**src/rtl/ifetch_unit.sv**
```systemverilog
// Instruction fetch sequencer for the multi-cycle CPU.
// Owns the PC. Fetches the instruction at pc over a req/ack memory handshake
// and hands the word to the instruction register with a one-cycle strobe.
// PC redirects that arrive during a fetch are held and applied when it completes.
// If memory never acks, a timeout moves the unit into a sticky fault state.
//
// Ports:
//   clk, rst              clock; synchronous active-high reset
//   fetch                 one-cycle fetch request from the control FSM
//   pc_wr, pc_next        PC redirect strobe and target (bits [1:0] forced to 0)
//   imem_req, imem_addr   memory read request and address
//   imem_ack, imem_rdata  memory read data valid and data
//   ir_en, ir_data        one-cycle IR write strobe and instruction word
//   pc, pc_plus           next fetch address; last fetched address + PC_STEP
//   busy, fault           fetch in progress; sticky memory-timeout flag
module ifetch_unit #(
  parameter logic [31:0] RESET_PC = 32'h0000_0000,
  parameter int unsigned PC_STEP  = 4,
  parameter int unsigned TIMEOUT  = 16
) (
  input  logic        clk,
  input  logic        rst,
  input  logic        fetch,
  input  logic        pc_wr,
  input  logic [31:0] pc_next,
  output logic        imem_req,
  output logic [31:0] imem_addr,
  input  logic        imem_ack,
  input  logic [31:0] imem_rdata,
  output logic        ir_en,
  output logic [31:0] ir_data,
  output logic [31:0] pc,
  output logic [31:0] pc_plus,
  output logic        busy,
  output logic        fault
);

  typedef enum logic [1:0] {StIdle, StBus, StFault} state_t;

  localparam logic [7:0]  TimerMax = 8'(TIMEOUT - 1);
  localparam logic [31:0] Step     = 32'(PC_STEP);

  state_t      state;
  logic [7:0]  timer;
  logic        pend_valid;
  logic [31:0] pend_pc;

  logic [31:0] wr_target;
  logic [31:0] eff_pc;
  logic [31:0] next_seq;

  assign wr_target = {pc_next[31:2], 2'b00};
  // A redirect in the same cycle as fetch steers that fetch.
  assign eff_pc    = pc_wr ? wr_target : pc;
  // Wraps modulo 2^32 by construction.
  assign next_seq  = imem_addr + Step;

  always_ff @(posedge clk) begin
    if (rst) begin
      state      <= StIdle;
      pc         <= RESET_PC;
      imem_addr  <= RESET_PC;
      imem_req   <= 1'b0;
      ir_en      <= 1'b0;
      ir_data    <= 32'h0;
      pc_plus    <= 32'h0;
      busy       <= 1'b0;
      fault      <= 1'b0;
      timer      <= 8'h0;
      pend_valid <= 1'b0;
      pend_pc    <= 32'h0;
    end else begin
      ir_en <= 1'b0;
      unique case (state)
        StIdle: begin
          if (pc_wr) pc <= wr_target;
          if (fetch) begin
            imem_addr <= eff_pc;
            imem_req  <= 1'b1;
            busy      <= 1'b1;
            timer     <= 8'h0;
            state     <= StBus;
          end
        end
        StBus: begin
          if (imem_ack) begin
            ir_data  <= imem_rdata;
            ir_en    <= 1'b1;
            pc_plus  <= next_seq;
            // A redirect arriving with the ack is the most recent write.
            if (pc_wr)           pc <= wr_target;
            else if (pend_valid) pc <= pend_pc;
            else                 pc <= next_seq;
            pend_valid <= 1'b0;
            imem_req   <= 1'b0;
            busy       <= 1'b0;
            state      <= StIdle;
          end else if (timer == TimerMax) begin
            imem_req   <= 1'b0;
            busy       <= 1'b0;
            fault      <= 1'b1;
            pend_valid <= 1'b0;
            state      <= StFault;
          end else begin
            timer <= timer + 8'h1;
            if (pc_wr) begin
              pend_valid <= 1'b1;
              pend_pc    <= wr_target;
            end
          end
        end
        StFault: ;  // absorbing until reset
        default: state <= StIdle;
      endcase
    end
  end

endmodule

```
**config.mk**
```make
export PLATFORM = ihp-sg13g2
export DESIGN_NAME = ifetch_unit
export DESIGN_NICKNAME = d
export VERILOG_FILES = /design/src/rtl/ifetch_unit.sv
export SDC_FILE = /design/constraint.sdc
export NUM_CORES = 1
export LEC_CHECK = 0
export ABC_AREA = 1
export BUFFER_PORTS_ARGS = -buffer_cell sg13g2_buf_2
export CORE_ASPECT_RATIO = 1.75
export CORE_MARGIN = 35
export CORE_UTILIZATION = 39
export CTS_CLUSTER_SIZE = 7
export DETAILED_ROUTE_END_ITERATION = 12
export PLACE_DENSITY = 0.71
export SYNTH_ARGS = -nofsm -noshare
export SYNTH_HDL_FRONTEND = slang
export SYNTH_SLANG_ARGS = --single-unit
```
**constraint.sdc**
```tcl
create_clock -name clk -period 2.7 [get_ports clk]
set_clock_uncertainty 0.05 [all_clocks]
set_input_delay 0 -clock clk [delete_from_list [all_inputs] [get_ports clk]]
set_output_delay 0 -clock clk [all_outputs]
set_load 0.02 [all_outputs]
```
==> results of run 1 <==
==> path summary, 6_finish.rpt <==
kind / from / slack, ps / to
max: imem_addr[3]$_SDFFE_PP0P_ / 380 / pc[30]$_SDFFE_PP0P_
min: imem_rdata[8] / 110 / ir_data[8]$_SDFFE_PP0P_
max reg2reg: imem_addr[3]$_SDFFE_PP0P_ / 380 / pc[30]$_SDFFE_PP0P_
min reg2reg: timer[7]$_SDFFE_PP0P_ / 250 / timer[7]$_SDFFE_PP0P_
==> kinds of logic after synthesis <==
family | Yosys count | synth area share
AO/OA/AOI/OAI | 382 | 0.227
XOR/XNOR | 13 | 0.0120
buffers and inverters | 176 | 0.0706
flip-flops | 172 | 0.536
other | 1 | 0.000462
AND/OR/NAND/NOR | 307 | 0.154
==> metal layers <==
metal   vias up  wire, um
Metal5        -         1
Metal1     4469         -
Metal2     3888     22100
Metal3      266     17600
Metal4        2      2150
==> cell usage in the layout (no fill, tap or decap) <==
| master | Yosys | layout |
|---|---|---|
| buf_16 | 0 | 16 |
| and2_1 | 8 | 8 |
| nand2_2 | 1 | 1 |
| buf_1 | 76 | 98 |
| nand4_1 | 3 | 3 |
| o21ai_1 | 177 | 177 |
| dlygate4sd3_1 | 0 | 68 |
| buf_2 | 1 | 201 |
| tiehi | 1 | 172 |
| nor2_1 | 65 | 65 |
| nand2_1 | 174 | 174 |
| nor3_2 | 5 | 5 |
| inv_1 | 98 | 110 |
| nor2b_1 | 6 | 6 |
| dfrbpq_1 | 172 | 172 |
| xor2_1 | 3 | 3 |
| nand2b_1 | 10 | 10 |
| nor3_1 | 9 | 9 |
| a22oi_1 | 1 | 1 |
| and3_1 | 2 | 2 |
| nor2_2 | 3 | 3 |
| nor4_1 | 1 | 1 |
| a21oi_2 | 1 | 1 |
| nand2b_2 | 1 | 1 |
| a221oi_1 | 1 | 1 |
| nand3b_1 | 1 | 1 |
| a21oi_1 | 180 | 180 |
| nand3_1 | 18 | 18 |
| xnor2_1 | 10 | 10 |
| buf_8 | 0 | 33 |
| a21o_1 | 22 | 22 |
==> area by class of cell <==
| cell class | count | share of cell area |
|---|---|---|
| multi-input combinational | 702 | 0.286 |
| sequential | 172 | 0.390 |
| clock inverter | 12 | 0.00303 |
| tie | 172 | 0.0578 |
| clock buffer | 49 | 0.0697 |
| inverter | 98 | 0.0247 |
| timing repair buffer | 367 | 0.169 |
==> sequential cells by signal, indices dropped and copies added, names as in the netlist <==
name and cells:
fault 1, busy 1, pend_valid 1, ir_data 32
state 2, pend_pc 30, imem_addr 32, pc 32
pc_plus 32, timer 8, ir_en 1
==> worst register-to-register path, stage by stage, from the launching register on <==
cell and delay (ps):
dfrbpq_1 220, nand2_2 90, nor3_2 130, nand4_1 190, nor3_2 180, nand3_1 180, nor3_2 240, nand3_1 310
nor2_2 190, nand3_1 100, nand2_1 60, nand2_1 90, nand2_1 60, nand2_1 60, a21oi_1 60
==> repair_timing <==
action	in CTS	in global routing
setup endpoints to repair	0	0
hold buffers	68	0
endpoints found under the hold margin	135	0
==> power by group through the flow <==
stage	Combinational, mW	Clock (mW)	Sequential (mW)
floorplan	0.275	0	3.77
global placement	0.591	0	3.71
detailed placement	0.598	0	3.72
CTS	0.664	2.65	3.69
global route	0.736	2.77	3.70
finish	0.661	2.61	3.69
==> qor.tcl, run 1 <==
set qor(cts_tree) {done}
set qor(worst-path-stages) 14
set qor(hold_slack_ps) 107
set qor(critical_path.max_stage_delay_ps) 310
set qor(dpl.cell_count) 1443
set qor(initial_standard_cell_utilization_of_the_core) 0.398
set qor(taps) 0
set qor(slowest_stage) {nand3_1}
set qor(fmax_ghz) 0.430
set qor(via_count) 8625
set qor(detailed_place_hpwl_um) 33300
set qor(finalSetupTns_ps) 0
set qor(critPathRequiredTime_ps) 2910
set qor(layoutNonFillerInstCount) 1572
set qor(grt-ovfl-total) 0
set qor(routed_via_density) 5.49
set qor(slew-limit-headroom) 0.798
set qor(outcome) {finished with violations}
set qor(dpl_worst_slack_ps) 353
set qor(critical_path_peak_fanout) 6
set qor(synth_top_area_frac) 0.536
set qor(total_power_mw) 6.97
set qor(synthToLayoutAreaGrowth_pct) 37.4
set qor(io_buffers) 198
set qor(metal4_usage) 0.00493
set qor(cts_setup_buffers) 0
set qor(netlist_top_cells_count) {180 x a21oi_1, 177 x o21ai_1, 174 x nand2_1}
set qor(globalplace.congestion) 0.550
set qor(area.sequential_sq_um) 8430
set qor(p_per_area_nw_per_um2) 323
set qor(grt.total_usage) 0.0741
set qor(ant_nets) 0
set qor(share_of_post_route_cells_with_drive_strength_above_1) 0.166
set qor(p_comb_frac) 0.095
set qor(yosys.cell_count.top_type) {a21oi_1}
set qor(critical_path_buf_inv_count) 0
set qor(post_cts_resize_count) 0
set qor(power_switching_mw) 1.32
set qor(fin_crit_sh) 0.861
set qor(syn_inst) 1051
set qor(synth_top_cells_by_area) {dfrbpq_1 54%, a21oi_1 10%, o21ai_1 10%}
set qor(power.clock.fraction) 0.375
set qor(final_instance_area_sq_um) 21600
set qor(cts_buffer_depth) 3
set qor(placed_cell_area_sq_um) 18900
set qor(type_of_the_worst_setup_path) {flop to flop}
set qor(floorplan.rows) 69
set qor(ys_ff_latch) 172
set qor(multiInputGateArea_sq_um) 6170
set qor(switching_share) 0.189
set qor(numCtsBuffers) 49
set qor(drt_drc_violations_left) 0
set qor(antenna_fix_cells) 0
set qor(die_x_um) 222
set qor(syn_area_sq_um) 15700
set qor(core_sq_um) 39400
set qor(critical_path.startpoint_type) {flop}
set qor(layout.core_utilization) 0.547
set qor(cts_root_buf) {buf_8}
set qor(grt_pass1_vias) 8539
set qor(fillers) 2243
set qor(kind_of_cell_adding_the_most_delay_to_the_critical_path) {simple AND/OR/NAND/NOR gates}
set qor(grt_util_metal2) 0.189
set qor(post_drt_wl_per_cell_um) 26.6
set qor(worst_hold_path_type) {input port to flop}
set qor(p_leak_nw) 1240
set qor(ys_seq_area_frac) 0.536
set qor(holdPathStages) 4
set qor(use_metal3) 0.110
set qor(synth-main-ff-cell) {dfrbpq_1}
set qor(critical-path-top-cell-by-count) {nand2_1}
set qor(peakVddDrop_mv) 9.28
set qor(synth_warnings) 1
set qor(die_height_um) 335
set qor(unique_masters_post_synth) 29
set qor(drt_first_pass_iters) 4
set qor(clkTransAtPathRegs_ps) 30
set qor(setup_repair_after_global_routing_missed_its_margin) {no}
set qor(setup_viol) 0
set qor(critPathArrivalTime_ps) 2540
set qor(timing.final.max_slew_violations) 0
set qor(sequentialPowerShare) 0.530
set qor(period_minus_slack_ps) 2320
set qor(worst_pin_slew_ps) 506
set qor(grt_start_max_net_pins) 17
set qor(postRouteWirelength_um) 41900
set qor(postSynthAreaPerCell_sq_um) 14.9
set qor(grt_first_pass_wirelength_um) 61500
set qor(final_nets) 1631
set qor(max_cap_violations) 0
set qor(top_usage_layer) {Metal2}
set qor(drv_fanout) 1
set qor(crit_path_cell_trace) {nand2_2, nor3_2, nand4_1, nor3_2, nand3_1, nor3_2, nand3_1, nor2_2, nand3_1, nand2_1, nand2_1, nand2_1, nand2_1, a21oi_1}
set qor(power_report.internal_total_mw) 5.65
set qor(yosysTopAreaCell) {dfrbpq_1}
set qor(setup.worst_path.end_class) {flop}
set qor(antenna_violations_before_repair) 0
set qor(violated_checks) {fanout limit}
set qor(pin_count) 201
set qor(insertion_delay_ps) 380
set qor(final_critical_path_setup_slack_ps) 376
set qor(floorplan.die_area_sq_um) 74400
set qor(finalHoldViolations) 0
set qor(clock-sinks) 172
set qor(drt_iter0_markers) 520
set qor(r2r_cells) 14
set qor(ctsHtreeMaxLevel) 5
(Power assumes the default switching activity.)
==> run 2, diff against run 1 <==
Settings changed: PLACE_DENSITY 0.71 to 0.73.
Clock period 2.7 ns to 2 ns, I/O delays scaled along.
==> run 2 against run 1 <==
Against the previous run: register-to-register slack got worse by 380 ps; the flow finishes with violations (fanout limit, setup timing); routed wire length increased by 3.1%; first-iteration DRC count increased by 15%; global-route usage increased by 0.25 points; critical path depth increased by 1; utilization increased by 0.72 points; final cell count increased by 1.3%; largest cell class unchanged; worst setup slack got worse by 380 ps; non-clock buffer count increased by 21; critical endpoint is now pc[26]$_SDFFE_PP0P_.
==> qor.tcl, run 2 (synthesized netlist as in run 1, its figures left out) <==
set qor(outcome) {finished with violations} ;# unchanged
set qor(violated_checks) {fanout limit, setup timing} ;# was fanout limit
set qor(dpl_worst_slack_ps) -71.9 ;# was 353 ps
set qor(globalplace.congestion) 0.549 ;# was 0.550
set qor(post_drt_wl_per_cell_um) 27.1 ;# was 26.6 um
set qor(grt_pass1_vias) 8734 ;# was 8539
set qor(worst_hold_path_type) {input port to flop} ;# unchanged
set qor(fin_crit_sh) 1.00 ;# was 0.861
set qor(holdPathStages) 4 ;# unchanged
set qor(top_usage_layer) {Metal2} ;# unchanged
set qor(final_critical_path_setup_slack_ps) -8.39 ;# was 376 ps
set qor(routed_via_density) 5.53 ;# was 5.49
set qor(ctsHtreeMaxLevel) 5 ;# unchanged
set qor(worstHoldStart) {imem_rdata[0]} ;# was imem_rdata[8]
set qor(finalHoldViolations) 0 ;# unchanged
set qor(peakVddDrop_mv) 7.57 ;# was 9.28 mV
set qor(postRouteWirelength_um) 43200 ;# was 41900 um
set qor(core_sq_um) 39400 ;# unchanged
set qor(pin_count) 201 ;# unchanged
set qor(via_count) 8803 ;# was 8625
set qor(floorplan.die_area_sq_um) 74400 ;# unchanged
set qor(critical_path.startpoint_type) {flop} ;# unchanged
set qor(initial_standard_cell_utilization_of_the_core) 0.398 ;# unchanged
set qor(synthToLayoutAreaGrowth_pct) 39.3 ;# was 37.4%
set qor(die_height_um) 335 ;# unchanged
set qor(numCtsBuffers) 49 ;# unchanged
set qor(final_nets) 1652 ;# was 1631
set qor(cts_buffer_depth) 3 ;# unchanged
set qor(drv_fanout) 1 ;# unchanged
set qor(dpl.cell_count) 1453 ;# was 1443
set qor(insertion_delay_ps) 380 ;# about the same
set qor(setup.worst_path.end_class) {flop} ;# unchanged
set qor(slew-limit-headroom) 0.884 ;# was 0.798
set qor(fmax_ghz) 0.498 ;# was 0.430 GHz
set qor(critical_path.max_stage_delay_ps) 210 ;# was 310 ps
set qor(ant_nets) 0 ;# unchanged
set qor(critical-path-top-cell-by-count) {nor3_2} ;# was nand2_1
set qor(grt_util_metal2) 0.197 ;# was 0.189
set qor(die_x_um) 222 ;# unchanged
set qor(taps) 0 ;# unchanged
set qor(r2r_cells) 15 ;# was 14
set qor(share_of_post_route_cells_with_drive_strength_above_1) 0.183 ;# was 0.166
set qor(cts_tree) {done} ;# unchanged
set qor(timing.final.max_slew_violations) 0 ;# unchanged
set qor(grt-ovfl-total) 0 ;# unchanged
set qor(worstHoldEndpoint) {ir_data[0]$_SDFFE_PP0P_} ;# was ir_data[8]$_SDFFE_PP0P_
set qor(clock-sinks) 172 ;# unchanged
set qor(detailed_place_hpwl_um) 34200 ;# was 33300 um
set qor(type_of_the_worst_setup_path) {flop to flop} ;# unchanged
set qor(regToRegStartpoint) {imem_addr[3]$_SDFFE_PP0P_} ;# unchanged
set qor(clkTransAtPathRegs_ps) 30 ;# about the same
set qor(mostFrequentLayoutCell) {buf_2} ;# unchanged
set qor(period_minus_slack_ps) 2010 ;# was 2320 ps
set qor(grt.total_usage) 0.0766 ;# was 0.0741
set qor(antenna_violations_before_repair) 0 ;# unchanged
set qor(drt_drc_violations_left) 0 ;# unchanged
set qor(p_per_area_nw_per_um2) 432 ;# was 323 nW/um^2
set qor(floorplan.rows) 69 ;# unchanged
set qor(reg2reg_setup_slack_ps) -8 ;# was 380 ps
set qor(setup_viol) 2 ;# was 0
set qor(grt_start_max_net_pins) 17 ;# unchanged
set qor(max_cap_violations) 0 ;# unchanged
set qor(slowest_stage) {nor3_2} ;# was nand3_1
set qor(layoutNonFillerInstCount) 1593 ;# was 1572
set qor(p_leak_nw) 1240 ;# about the same
set qor(drt_iter0_markers) 599 ;# was 520
set qor(critPathRequiredTime_ps) 2200 ;# was 2910 ps
set qor(critical_path_peak_fanout) 4 ;# was 6
set qor(grt_first_pass_wirelength_um) 63700 ;# was 61500 um
set qor(setup_repair_after_global_routing_missed_its_margin) {yes} ;# was no
set qor(worst_pin_slew_ps) 292 ;# was 506 ps
set qor(mostFrequentLayoutCells) {206 x buf_2, 177 x o21ai_1, 172 x tiehi, 171 x a21oi_1, 170 x dfrbpq_1} ;# was 201 x buf_2, 180 x a21oi_1, 177 x o21ai_1, 174 x nand2_1
set qor(crit-reg2reg-capture) {pc[26]$_SDFFE_PP0P_} ;# was pc[30]$_SDFFE_PP0P_
set qor(antenna_fix_cells) 0 ;# unchanged
set qor(io_buffers) 198 ;# unchanged
set qor(crit_path_cell_trace) {nand2_2, nor3_2, nand4_1, nor3_2, nand3_1, nor3_2, nand3_1, buf_4, nor3_2, buf_1, inv_2, nand2b_1, nand2_2, nand2_2, a21oi_2} ;# was nand2_2, nor3_2, nand4_1, nor3_2, nand3_1, nor3_2, nand3_1, nor2_2, nand3_1, nand2_1, nand2_1, nand2_1, nand2_1, a21oi_1
set qor(metal4_usage) 0.00510 ;# was 0.00493
set qor(drt_first_pass_iters) 5 ;# was 4
set qor(cts_root_buf) {buf_8} ;# unchanged
set qor(critPathArrivalTime_ps) 2210 ;# was 2540 ps
set qor(use_metal3) 0.113 ;# was 0.110
## run 2: cell types whose count changed in the layout (fill, tap and decap cells not counted), sizes merged
cell,delta
buf,+20
dlygate4sd3,+1
## run 2: layout make-up
type                            instances  area [sq um]
Multi-Input combinational cell        702          6240
Sequential cell                       172          8430
Tie cell                              172          1250
Clock inverter                         12          65.3
Inverter                               98           539
Clock buffer                           49          1500
Fill cell                            2185         17600
Timing Repair Buffer                  388          3850
## run 2: worst max-delay path: cells and delay by family, from the launching register on
| family | cells | cell delay [ps] |
|---|---|---|
| buffers and inverters | 3 | 260 |
| DFF | 1 | 190 |
| AOI/OAI and AO/OA | 1 | 50 |
| and+or+nand+nor | 11 | 1320 |
## run 2: layer usage
layer	up-vias	routed length, um	share of wire
Metal1	4519	-	-
Metal2	3918	21900	0.51
Metal3	366	18300	0.42
Metal4	0	2950	0.068
Metal5	-	0	0
## run 2: where the power goes
| part | internal (mW) | switching, mW |
|---|---|---|
| Sequential | 4.90 | 0.0895 |
| Combinational | 0.347 | 0.564 |
| Clock | 2.39 | 1.15 |
## run 2: worst max path at each step
stage / from / endpoint / slack, ps
after floorplan: imem_addr[2]$_SDFFE_PP0P_ / pc[28]$_SDFFE_PP0P_ / 30
after CTS: imem_addr[3]$_SDFFE_PP0P_ / pc[24]$_SDFFE_PP0P_ / 10
after global placement: imem_addr[3]$_SDFFE_PP0P_ / pc[28]$_SDFFE_PP0P_ / -50
after detailed placement: imem_addr[3]$_SDFFE_PP0P_ / pc[28]$_SDFFE_PP0P_ / -70
after global routing: imem_addr[2]$_SDFFE_PP0P_ / pc[29]$_SDFFE_PP0P_ / -170
final: imem_addr[3]$_SDFFE_PP0P_ / pc[26]$_SDFFE_PP0P_ / -8
## run 2: what timing repair did
action	CTS	global route
pin swaps	1	17
gates resized for setup	0	22
hold buffers	69	0
endpoints found under the hold margin	132	0
setup buffers	1	9
gates cloned	0	0
endpoints found under the setup margin	7	18
## run 2: per-stage QoR
stage	total power [mW]	area (sq um)	hold WS, ps	util	setup TNS, ps
6_report	9.44	21900	112	0.555	-14.3
5_1_grt	9.77	21900	80.6	0.555	-1480
4_1_cts	9.50	21700	77.0	0.550	0
3_5_place_dp	5.84	19000	117	0.482	-298
3_3_place_gp	5.82	19000	114	0.482	-117
2_1_floorplan	5.47	16900	49.4	-	0
==> run 3, diff against run 2 <==
Settings changed: MAX_ROUTING_LAYER from default to Metal4.
==> run 3 against run 2 <==
Against the previous run: final cell count down 0.13%; sequential share of layout area up 0.058 points; global-route usage up 2.9 points; total power about the same; combinational power about the same; the run ends with fanout limit unresolved; critical path depth unchanged; clock power about the same.
==> qor.tcl, run 3 (synthesized netlist as in run 1, its figures left out) <==
set qor(slew-limit-headroom) 0.884 ;# about the same
set qor(fillers) 2188 ;# was 2185
set qor(initial_standard_cell_utilization_of_the_core) 0.398 ;# unchanged
set qor(mostFrequentLayoutCell) {buf_2} ;# unchanged
set qor(drt_iter0_markers) 552 ;# was 599
set qor(die_height_um) 335 ;# unchanged
set qor(violated_checks) {fanout limit} ;# was fanout limit, setup timing
set qor(floorplan.die_area_sq_um) 74400 ;# unchanged
set qor(cts_root_buf) {buf_8} ;# unchanged
set qor(via_count) 8866 ;# was 8803
set qor(critical_path.max_stage_delay_ps) 200 ;# was 210 ps
set qor(critPathArrivalTime_ps) 2140 ;# was 2210 ps
set qor(placed_cell_area_sq_um) 19000 ;# unchanged
set qor(detailed_place_hpwl_um) 34200 ;# unchanged
set qor(ant_nets) 0 ;# unchanged
set qor(core_sq_um) 39400 ;# unchanged
set qor(timing.final.max_slew_violations) 0 ;# unchanged
set qor(critical_path.startpoint_type) {flop} ;# unchanged
set qor(routed_via_density) 5.57 ;# was 5.53
set qor(grt.total_usage) 0.106 ;# was 0.0766
set qor(synthToLayoutAreaGrowth_pct) 39.0 ;# was 39.3%
set qor(taps) 0 ;# unchanged
set qor(clock-sinks) 172 ;# unchanged
set qor(grt_start_max_net_pins) 17 ;# unchanged
set qor(drt_drc_violations_left) 0 ;# unchanged
set qor(metal4_usage) 0.00510 ;# unchanged
set qor(cts_buffer_depth) 3 ;# unchanged
set qor(share_of_post_route_cells_with_drive_strength_above_1) 0.181 ;# was 0.183
set qor(antenna_violations_before_repair) 0 ;# unchanged
set qor(drv_fanout) 1 ;# unchanged
set qor(fmax_ghz) 0.516 ;# was 0.498 GHz
set qor(crit_path_cell_trace) {nand2_2, nor3_2, nand4_1, nor3_2, nand3_1, nor3_2, nand3_1, buf_4, nor3_2, buf_1, inv_2, nand2b_1, nand2_2, nand2_2, a21oi_2} ;# unchanged
set qor(final_instance_area_sq_um) 21800 ;# was 21900 sq um
set qor(dpl_worst_slack_ps) -71.9 ;# unchanged
set qor(critical-path-top-cell-by-count) {nor3_2} ;# unchanged
set qor(outcome) {finished with violations} ;# unchanged
set qor(p_per_area_nw_per_um2) 433 ;# was 432 nW/um^2
set qor(p_leak_nw) 1240 ;# about the same
set qor(slowest_stage) {dfrbpq_2} ;# was nor3_2
set qor(setup.worst_path.end_class) {flop} ;# unchanged
set qor(fin_crit_sh) 0.969 ;# was 1.00
set qor(setup_viol) 0 ;# was 2
set qor(critPathRequiredTime_ps) 2210 ;# was 2200 ps
set qor(pin_count) 201 ;# unchanged
set qor(kind_of_cell_adding_the_most_delay_to_the_critical_path) {simple AND/OR/NAND/NOR gates} ;# unchanged
set qor(die_x_um) 222 ;# unchanged
set qor(final_nets) 1650 ;# was 1652
set qor(setup_repair_after_global_routing_missed_its_margin) {yes} ;# unchanged
set qor(post_drt_wl_per_cell_um) 27.2 ;# was 27.1 um
set qor(period_minus_slack_ps) 1940 ;# was 2010 ps
set qor(layoutNonFillerInstCount) 1591 ;# was 1593
set qor(clkTransAtPathRegs_ps) 30 ;# about the same
set qor(ctsHtreeMaxLevel) 5 ;# unchanged
set qor(postRouteWirelength_um) 43200 ;# about the same
set qor(finalHoldViolations) 0 ;# unchanged
set qor(floorplan.rows) 69 ;# unchanged
set qor(peakVddDrop_mv) 7.96 ;# was 7.57 mV
set qor(mostFrequentLayoutCells) {206 x buf_2, 177 x o21ai_1, 175 x a21oi_1, 172 x tiehi, 170 x dfrbpq_1} ;# was 206 x buf_2, 177 x o21ai_1, 172 x tiehi, 171 x a21oi_1, 170 x dfrbpq_1
set qor(final_critical_path_setup_slack_ps) 62.0 ;# was -8.39 ps
set qor(cts_tree) {done} ;# unchanged
set qor(type_of_the_worst_setup_path) {flop to flop} ;# unchanged
set qor(worst_hold_path_type) {input port to flop} ;# unchanged
set qor(use_metal3) 0.114 ;# was 0.113
set qor(numCtsBuffers) 49 ;# unchanged
set qor(globalplace.congestion) 0.686 ;# was 0.549
set qor(grt_pass1_vias) 8780 ;# was 8734
set qor(dpl.cell_count) 1453 ;# unchanged
set qor(critical_path_peak_fanout) 4 ;# unchanged
set qor(insertion_delay_ps) 380 ;# about the same
set qor(max_cap_violations) 0 ;# unchanged
set qor(top_usage_layer) {Metal2} ;# unchanged
set qor(io_buffers) 198 ;# unchanged
set qor(grt-ovfl-total) 0 ;# unchanged
set qor(critical_path_buf_inv_count) 3 ;# unchanged
set qor(antenna_fix_cells) 0 ;# unchanged
set qor(worst_pin_slew_ps) 290 ;# was 292 ps
set qor(total_power_mw) 9.45 ;# was 9.44 mW
set qor(drt_first_pass_iters) 5 ;# unchanged
set qor(grt_util_metal2) 0.196 ;# was 0.197
set qor(grt_first_pass_wirelength_um) 63800 ;# was 63700 um
-- run 3: changes by cell type in the layout (fill, tap and decap cells not counted), sizes merged --
| cell | change |
|---|---|
| buf | -2 |
-- run 3: layout make-up --
| cell class | count | area (sq um) | area share |
|---|---|---|---|
| clock inverter | 12 | 65.3 | 0.00299 |
| clock buffer | 49 | 1500 | 0.0689 |
| multi-input combinational | 702 | 6220 | 0.285 |
| sequential | 172 | 8430 | 0.386 |
| timing repair buffer | 386 | 3830 | 0.175 |
| inverter | 98 | 541 | 0.0248 |
| tie | 172 | 1250 | 0.0572 |
-- run 3: per-stage QoR --
stage          TNS [ps]  hold WS (ps)   util
2_1_floorplan         0          49.4      -
3_3_place_gp       -117           114  0.482
3_5_place_dp       -298           117  0.482
4_1_cts               0          77.0  0.550
5_1_grt            -521          68.0  0.554
6_report              0           112  0.554
-- run 3: path summary, 6_finish.rpt --
kind	slack [ps]	start	cells after the start	end
min	110	imem_rdata[0]	4	ir_data[0]$_SDFFE_PP0P_
max reg2reg	60	imem_addr[3]$_SDFFE_PP0P_	15	pc[26]$_SDFFE_PP0P_
max	60	imem_addr[3]$_SDFFE_PP0P_	15	pc[26]$_SDFFE_PP0P_
min reg2reg	250	timer[7]$_SDFFE_PP0P_	1	timer[7]$_SDFFE_PP0P_
-- run 3: worst reg2reg max path, delay by kind of cell (launching register included) --
family / cells / stage delay [ps]
AO/OA/AOI/OAI: 1 / 50
AND/OR/NAND/NOR: 11 / 1260
buffers and inverters: 3 / 260
flip-flops: 1 / 200
-- run 3: what timing repair did --
action / 4_1_cts / 5_1_grt
setup buffers: 1 / 7
resized for setup: 0 / 19
hold endpoints to repair: 132 / 0
hold buffers: 69 / 0
setup endpoints to repair: 7 / 18
pin swaps: 1 / 2
-- run 3: report_power, final --
part | internal [mW] | switching (mW)
Sequential | 4.90 | 0.0905
Clock | 2.39 | 1.16
Combinational | 0.346 | 0.564
-- run 3: layer usage --
layer	routed length, um	up-vias
Metal5	0	-
Metal4	2750	0
Metal3	18400	343
Metal2	22100	4012
Metal1	-	4511
